`config.mk`:
```
export PLATFORM = asap7
export DESIGN_NAME = voice_phase_accumulator
export DESIGN_NICKNAME = d
export VERILOG_FILES = /design/src/rtl/voice_phase_accumulator_pkg.sv /design/src/rtl/voice_phase_accumulator_phase_wrap_alu.sv /design/src/rtl/voice_phase_accumulator.sv
export SDC_FILE = /design/constraint.sdc
export NUM_CORES = 2
export LEC_CHECK = 0
export ABC_AREA = 1
export BUFFER_PORTS_ARGS = -buffer_cell BUFx2_ASAP7_75t_R
export CORE_ASPECT_RATIO = 0.8
export CORE_UTILIZATION = 50
export CORNER = TC
export CTS_BUF_LIST = BUFx16f_ASAP7_75t_R
export CTS_CLUSTER_DIAMETER = 25
export DETAILED_ROUTE_END_ITERATION = 8
export GPL_ROUTABILITY_DRIVEN = 0
export PLACE_DENSITY = 0.79
export SLEW_MARGIN = 20
export SYNTH_ARGS = -nofsm -noshare
export SYNTH_HDL_FRONTEND = slang
export SYNTH_SLANG_ARGS = --single-unit
```
`constraint.sdc`:
```
# times in ps, capacitances in fF
create_clock -name CK -period 2130 [get_ports CK]
set_input_delay 319.5 -clock CK [delete_from_list [all_inputs] [get_ports CK]]
set_output_delay 319.5 -clock CK [all_outputs]
set_load 1 [all_outputs]
```
`src/rtl/voice_phase_accumulator_pkg.sv`:
```
// Shared sizing defaults and CPU register-select encodings for the voice phase accumulator.
package voice_phase_accumulator_pkg;

  localparam int DEF_VW         = 4;
  localparam int DEF_FRAC_W     = 8;
  localparam int DEF_INT_W      = 16;
  localparam int DEF_PITCH_W    = 16;
  localparam int DEF_NUM_VOICES = 2 ** DEF_VW;
  localparam int DEF_PHASE_W    = DEF_INT_W + DEF_FRAC_W;

  typedef enum logic [1:0] {
    SEL_PITCH = 2'd0,
    SEL_LOOP  = 2'd1,
    SEL_END   = 2'd2,
    SEL_KEY   = 2'd3
  } wr_sel_t;

endpackage

```
`src/rtl/voice_phase_accumulator_phase_wrap_alu.sv`:
```
// Combinational phase step: add pitch, compare against end point, then loop back or park at end.
module phase_wrap_alu #(
  parameter int FRAC_W  = 8,
  parameter int INT_W   = 16,
  parameter int PITCH_W = 16
) (
  input  logic [INT_W+FRAC_W-1:0] phase,
  input  logic [PITCH_W-1:0]      pitch,
  input  logic [INT_W-1:0]        loop_pt,
  input  logic [INT_W-1:0]        end_pt,
  output logic [INT_W+FRAC_W-1:0] next_phase,
  output logic                    end_hit_oneshot
);

  localparam int PHASE_W = INT_W + FRAC_W;

  logic [PHASE_W:0]   sum;
  logic [INT_W:0]     sum_int;
  logic [INT_W-1:0]   span;
  logic [PHASE_W-1:0] wrapped;

  // The extra top bit keeps the adder carry, so an overflowing sum always compares as past the end.
  assign sum     = {1'b0, phase} + {{(PHASE_W + 1 - PITCH_W){1'b0}}, pitch};
  assign sum_int = sum[PHASE_W:FRAC_W];
  assign span    = end_pt - loop_pt;
  assign wrapped = sum[PHASE_W-1:0] - {span, {FRAC_W{1'b0}}};

  always_comb begin
    next_phase      = sum[PHASE_W-1:0];
    end_hit_oneshot = 1'b0;
    if (sum_int >= {1'b0, end_pt}) begin
      if (loop_pt < end_pt) begin
        next_phase = wrapped;
      end else begin
        next_phase      = {end_pt, {FRAC_W{1'b0}}};
        end_hit_oneshot = 1'b1;
      end
    end
  end

endmodule

```
`src/rtl/voice_phase_accumulator.sv`:
```
// Time-multiplexed per-voice phase generator: one voice per slot_en, registered ROM address one cycle later.
// CPU key writes to the serviced voice win over the accumulator result; outputs always show pre-write state.
module voice_phase_accumulator
  import voice_phase_accumulator_pkg::*;
#(
  parameter int VW      = DEF_VW,
  parameter int FRAC_W  = DEF_FRAC_W,
  parameter int INT_W   = DEF_INT_W,
  parameter int PITCH_W = DEF_PITCH_W
) (
  input  logic             CK,
  input  logic             nCL,
  input  logic             slot_en,
  input  logic             wr_en,
  input  logic [VW-1:0]    wr_voice,
  input  logic [1:0]       wr_sel,
  input  logic [15:0]      wr_data,
  output logic [INT_W-1:0] rom_addr,
  output logic [VW-1:0]    voice_out,
  output logic             addr_valid,
  output logic             sync
);

  localparam int NUM_VOICES = 2 ** VW;
  localparam int PHASE_W    = INT_W + FRAC_W;

  logic [PHASE_W-1:0] phase_q  [NUM_VOICES];
  logic [PITCH_W-1:0] pitch_q  [NUM_VOICES];
  logic [INT_W-1:0]   loop_q   [NUM_VOICES];
  logic [INT_W-1:0]   end_q    [NUM_VOICES];
  logic [NUM_VOICES-1:0] active_q;
  logic [VW-1:0]      slot;

  logic [PHASE_W-1:0] alu_next;
  logic               alu_oneshot;

  phase_wrap_alu #(
    .FRAC_W  (FRAC_W),
    .INT_W   (INT_W),
    .PITCH_W (PITCH_W)
  ) u_alu (
    .phase           (phase_q[slot]),
    .pitch           (pitch_q[slot]),
    .loop_pt         (loop_q[slot]),
    .end_pt          (end_q[slot]),
    .next_phase      (alu_next),
    .end_hit_oneshot (alu_oneshot)
  );

  always_ff @(posedge CK or negedge nCL) begin
    if (!nCL) begin
      for (int i = 0; i < NUM_VOICES; i++) begin
        phase_q[i] <= '0;
        pitch_q[i] <= '0;
        loop_q[i]  <= '0;
        end_q[i]   <= '0;
      end
      active_q   <= '0;
      slot       <= '0;
      rom_addr   <= '0;
      voice_out  <= '0;
      addr_valid <= 1'b0;
      sync       <= 1'b0;
    end else begin
      if (slot_en) begin
        slot       <= slot + 1'b1;
        rom_addr   <= phase_q[slot][PHASE_W-1:FRAC_W];
        voice_out  <= slot;
        addr_valid <= active_q[slot];
        sync       <= (slot == '0);
        if (active_q[slot]) begin
          phase_q[slot] <= alu_next;
          if (alu_oneshot) active_q[slot] <= 1'b0;
        end
      end
      // Placed after the service update so a same-voice key write is the last assignment and wins.
      if (wr_en) begin
        case (wr_sel_t'(wr_sel))
          SEL_PITCH: pitch_q[wr_voice] <= PITCH_W'(wr_data);
          SEL_LOOP:  loop_q[wr_voice]  <= INT_W'(wr_data);
          SEL_END:   end_q[wr_voice]   <= INT_W'(wr_data);
          SEL_KEY: begin
            active_q[wr_voice] <= wr_data[0];
            if (wr_data[0]) phase_q[wr_voice] <= '0;
          end
          default: ;
        endcase
      end
    end
  end

endmodule

```
==> results.md <==
- Starting Density: 0.503
- Buf/Inv on CP: 6
- Area of the mapped netlist: 1040 um2
- R2R Path End: phase_q[99]
- CTS Sinks: between 1000 and 1500
- Fillers: 9971
- Worst Setup End Kind: flip-flop
- Most frequent cells in the layout: 1194 x DFFASRHQNx1, 1194 x TIEHIx1, 1142 x NOR2x1
- Busiest grt layer: M2
- M4 usage: 0.0624
- Hold path depth: 2
- Cells after DPL: approximately 8700
- Setup Viol. Count Final: 0
- Min-delay src: loop_q[191]
- Status: finished, final reports clean
- Largest family of logic cells by synthesized area: compound AO/OA/AOI/OAI gates
- First-pass iteration count of the detailed router: 7
- Mapped Cells: roughly 7400
- Post-synthesis register bit count: between 1000 and 1500
- Slew Viols, Final: 0
- Register Area: 453 um2
- Die Y: ~43 um
- Post-Route Setup TNS: 0 ps
- Growth of design area from synthesis to finish: 6.26%
- Number of nets in the layout: around 8400
- Fmax achieved: between 700 and 800 MHz
- Worst-margin pin slew: between 200 and 300 ps
- Critical Path AT: 1437 ps
- Port Buffers: 47
- Number of routed nets with antenna violations: 0
- Total grt overflow: 0
- M3 GRT Util: 0.285
- Dominant synthesized flop cell: DFFASRHQNx1
- Class of the worst hold path: reg -> reg
- HPWL after detailed placement: approximately 17000 um
- Largest net degree at the start of global routing: between 100 and 150
- Wire per inst: roughly 3.2 um
- Ys async rst share: 1.00
- Complex-gate fraction of the synthesized area: 0.269
- DIE AREA: 2260 um2
- Worst hold slack: just under 70 ps
- Simple-gate share of the synthesized area: 0.206
- CP max stage cell: NAND2x1
- Clock buffer depth: 3
- CP top delay family: simple AND/OR/NAND/NOR gates
- Residual DRC: 0
- CTS tree: done
- First-pass GRT wire length: roughly 41000 um
- Via count of the routed design: 74878
- Fin cells: 8833
- IO Pins: 48
- Hold Path End: loop_q[191]
- Diode count: 0
- Min cycle time layout: about 1400 ps
- Max_cap viols: 0
- R2R cell count: 22
- Max_slew headroom: 0.182
- Distinct cells, synth: between 50 and 60
- CTS root buffer: BUFx16f
- Hold Vio Cnt, Final: 0
- Core Util, Final: 0.534
- Share of post-route cells with drive strength above 1: 0.122
- Post-synthesis xor/xnor area fraction: 0.0135
- # Post-CTS Setup Buffers: 0
- Internal reg-to-reg setup slack: between 700 and 800 ps
- Crit path largest cell delay: ~130 ps
- Syn avg cell area: between 0.1 and 0.15 um2
- Fraction of the mapped netlist area in adder cells: 0.00110
- Critical Path Source Type: flip-flop
- WP data required: ~2200 ps
- Row count: 150
- Chip width: about 53 um
- Tcrit/Tclk final: 0.644
- H-tree levels: 2
- RSZ-0062 raised after global routing: false
- Cts hold-fix bufs: 0
- Area of the core: between 2000 and 2500 um2
- R2r startpoint: slot[0]
- Crit Path Max Fanout: 38
- Worst setup path category: reg -> reg
- Clk_skew: ~15 ps
- Synth area leaders: DFFASRHQNx1 44%, NOR2x1 9.6%, AOI21x1 7.7%, NAND2x1 7.4%, AO21x1 6.9%
- TritonCTS Buffers: 61
- CTS resizes: 0
- M2 Track Usage GR: 0.360
- Yosys top cell area share: 0.437
- Global Route Usage Sum: 0.147
- Seq/Total Area, Yosys: 0.437
- CP cell instances: BUFx3 -> BUFx3 -> NAND2x1 -> BUFx3 -> OAI22x1 -> NOR3x1 -> NOR2x1 -> NAND2x1 -> NOR2x1 -> INVx1 -> FAx1 -> INVx1 -> OAI21x1 -> AOI21x1 -> NAND3x1 -> NAND2x1 -> AOI211x1 -> NOR2x1 -> INVx1 -> NAND2x2 -> NAND2x2 -> AOI21x1
- Vias per cell: roughly 8.5
- First DRT Iteration DRCs: 1872
- WL final: around 28000 um
- Clock latency on the worst-skew pair: slightly below 100 ps
- Ys Warns: 1
- Vias in the first global route: 64501
- Area of the multi-input gates: between 500 and 600 um2
- Reg clk slew, reported paths: between 15 and 20 ps
- Post-synth top area cell: DFFASRHQNx1
layer usage:
metal	vias up	wire length [um]
M1	24866	-
M2	41606	8300
M3	7856	13100
M4	514	6140
M5	36	595
M6	0	37
M7	-	0
worst register-to-register path, stage by stage (launching register included):
cell	delay [ps]
DFFASRHQNx1	112
BUFx3	68
BUFx3	118
NAND2x1	148
BUFx3	110
OAI22x1	69
NOR3x1	20
NOR2x1	20
NAND2x1	24
NOR2x1	20
INVx1	21
FAx1	27
INVx1	31
OAI21x1	18
AOI21x1	21
NAND3x1	27
NAND2x1	24
AOI211x1	24
NOR2x1	100
INVx1	119
NAND2x2	112
NAND2x2	74
AOI21x1	32
kinds of logic (layout without fill, tap and decap cells):
kind of cell	Yosys count	count (layout)
compound gates	2590	2590
simple gates	2329	2329
buf+inv	1199	980
flops	1194	1194
xor+xnor	87	87
fa+ha+maj	7	7
other cells	1	1194
worst max-delay path by stage:
stage / start / endpoint / depth (start not counted)
after CTS: slot[0] / phase_q[339] / 22
after global placement: slot[0] / phase_q[28] / 22
final: slot[0] / phase_q[99] / 22
after floorplan: slot[3] / phase_q[166] / 24
after detailed placement: slot[0] / phase_q[364] / 22
after global routing: slot[0] / phase_q[99] / 22
stage by stage:
step	instance area (um2)	worst slack, ps
4_1_cts	1100	815
3_3_place_gp	1070	835
5_1_grt	1100	738
2_1_floorplan	1090	1301
3_5_place_dp	1070	826
6_report	1100	759
registers in the layout, indices dropped and copies added, names as in the netlist:
register / flops
rom_addr: 16
sync: 1
pitch_q: 256
phase_q: 384
voice_out: 4
active_q: 16
loop_q: 256
addr_valid: 1
end_q: 256
slot: 4
Yosys cell counts (3+ instances only):
cell type,count
AND2x2,36
AND3x1,49
AND5x1,10
AO21x1,814
AO21x2,4
AO221x1,17
AO22x1,7
AOI211x1,6
AOI21x1,680
AOI22x1,98
BUFx10,3
BUFx12f,7
BUFx2,397
BUFx3,89
BUFx4f,22
BUFx6f,40
DFFASRHQNx1,1194
FAx1,3
INVx1,624
INVx2,8
INVx3,3
MAJx2,4
NAND2x1,874
NAND2x2,18
NAND3x1,61
NOR2x1,1142
NOR2x2,14
NOR3x1,32
OA211x2,21
OA21x2,472
OA22x2,15
OAI21x1,356
OAI22x1,96
OR2x2,5
OR3x1,72
OR4x1,7
OR5x1,4
XNOR2x2,23
XOR2x2,63
layout make-up:
class	instances	area share
repair buffers	228	0.0211
clock inverters	53	0.00397
flip-flops and latches	1194	0.411
tie cells	1194	0.0474
inverters	637	0.0258
well taps	452	0.0120
multi-input cells	5013	0.461
clock buffers	62	0.0181
Power is not shown: default switching activity piles up to over one toggle a cycle in this logic, so the estimate is an artifact.
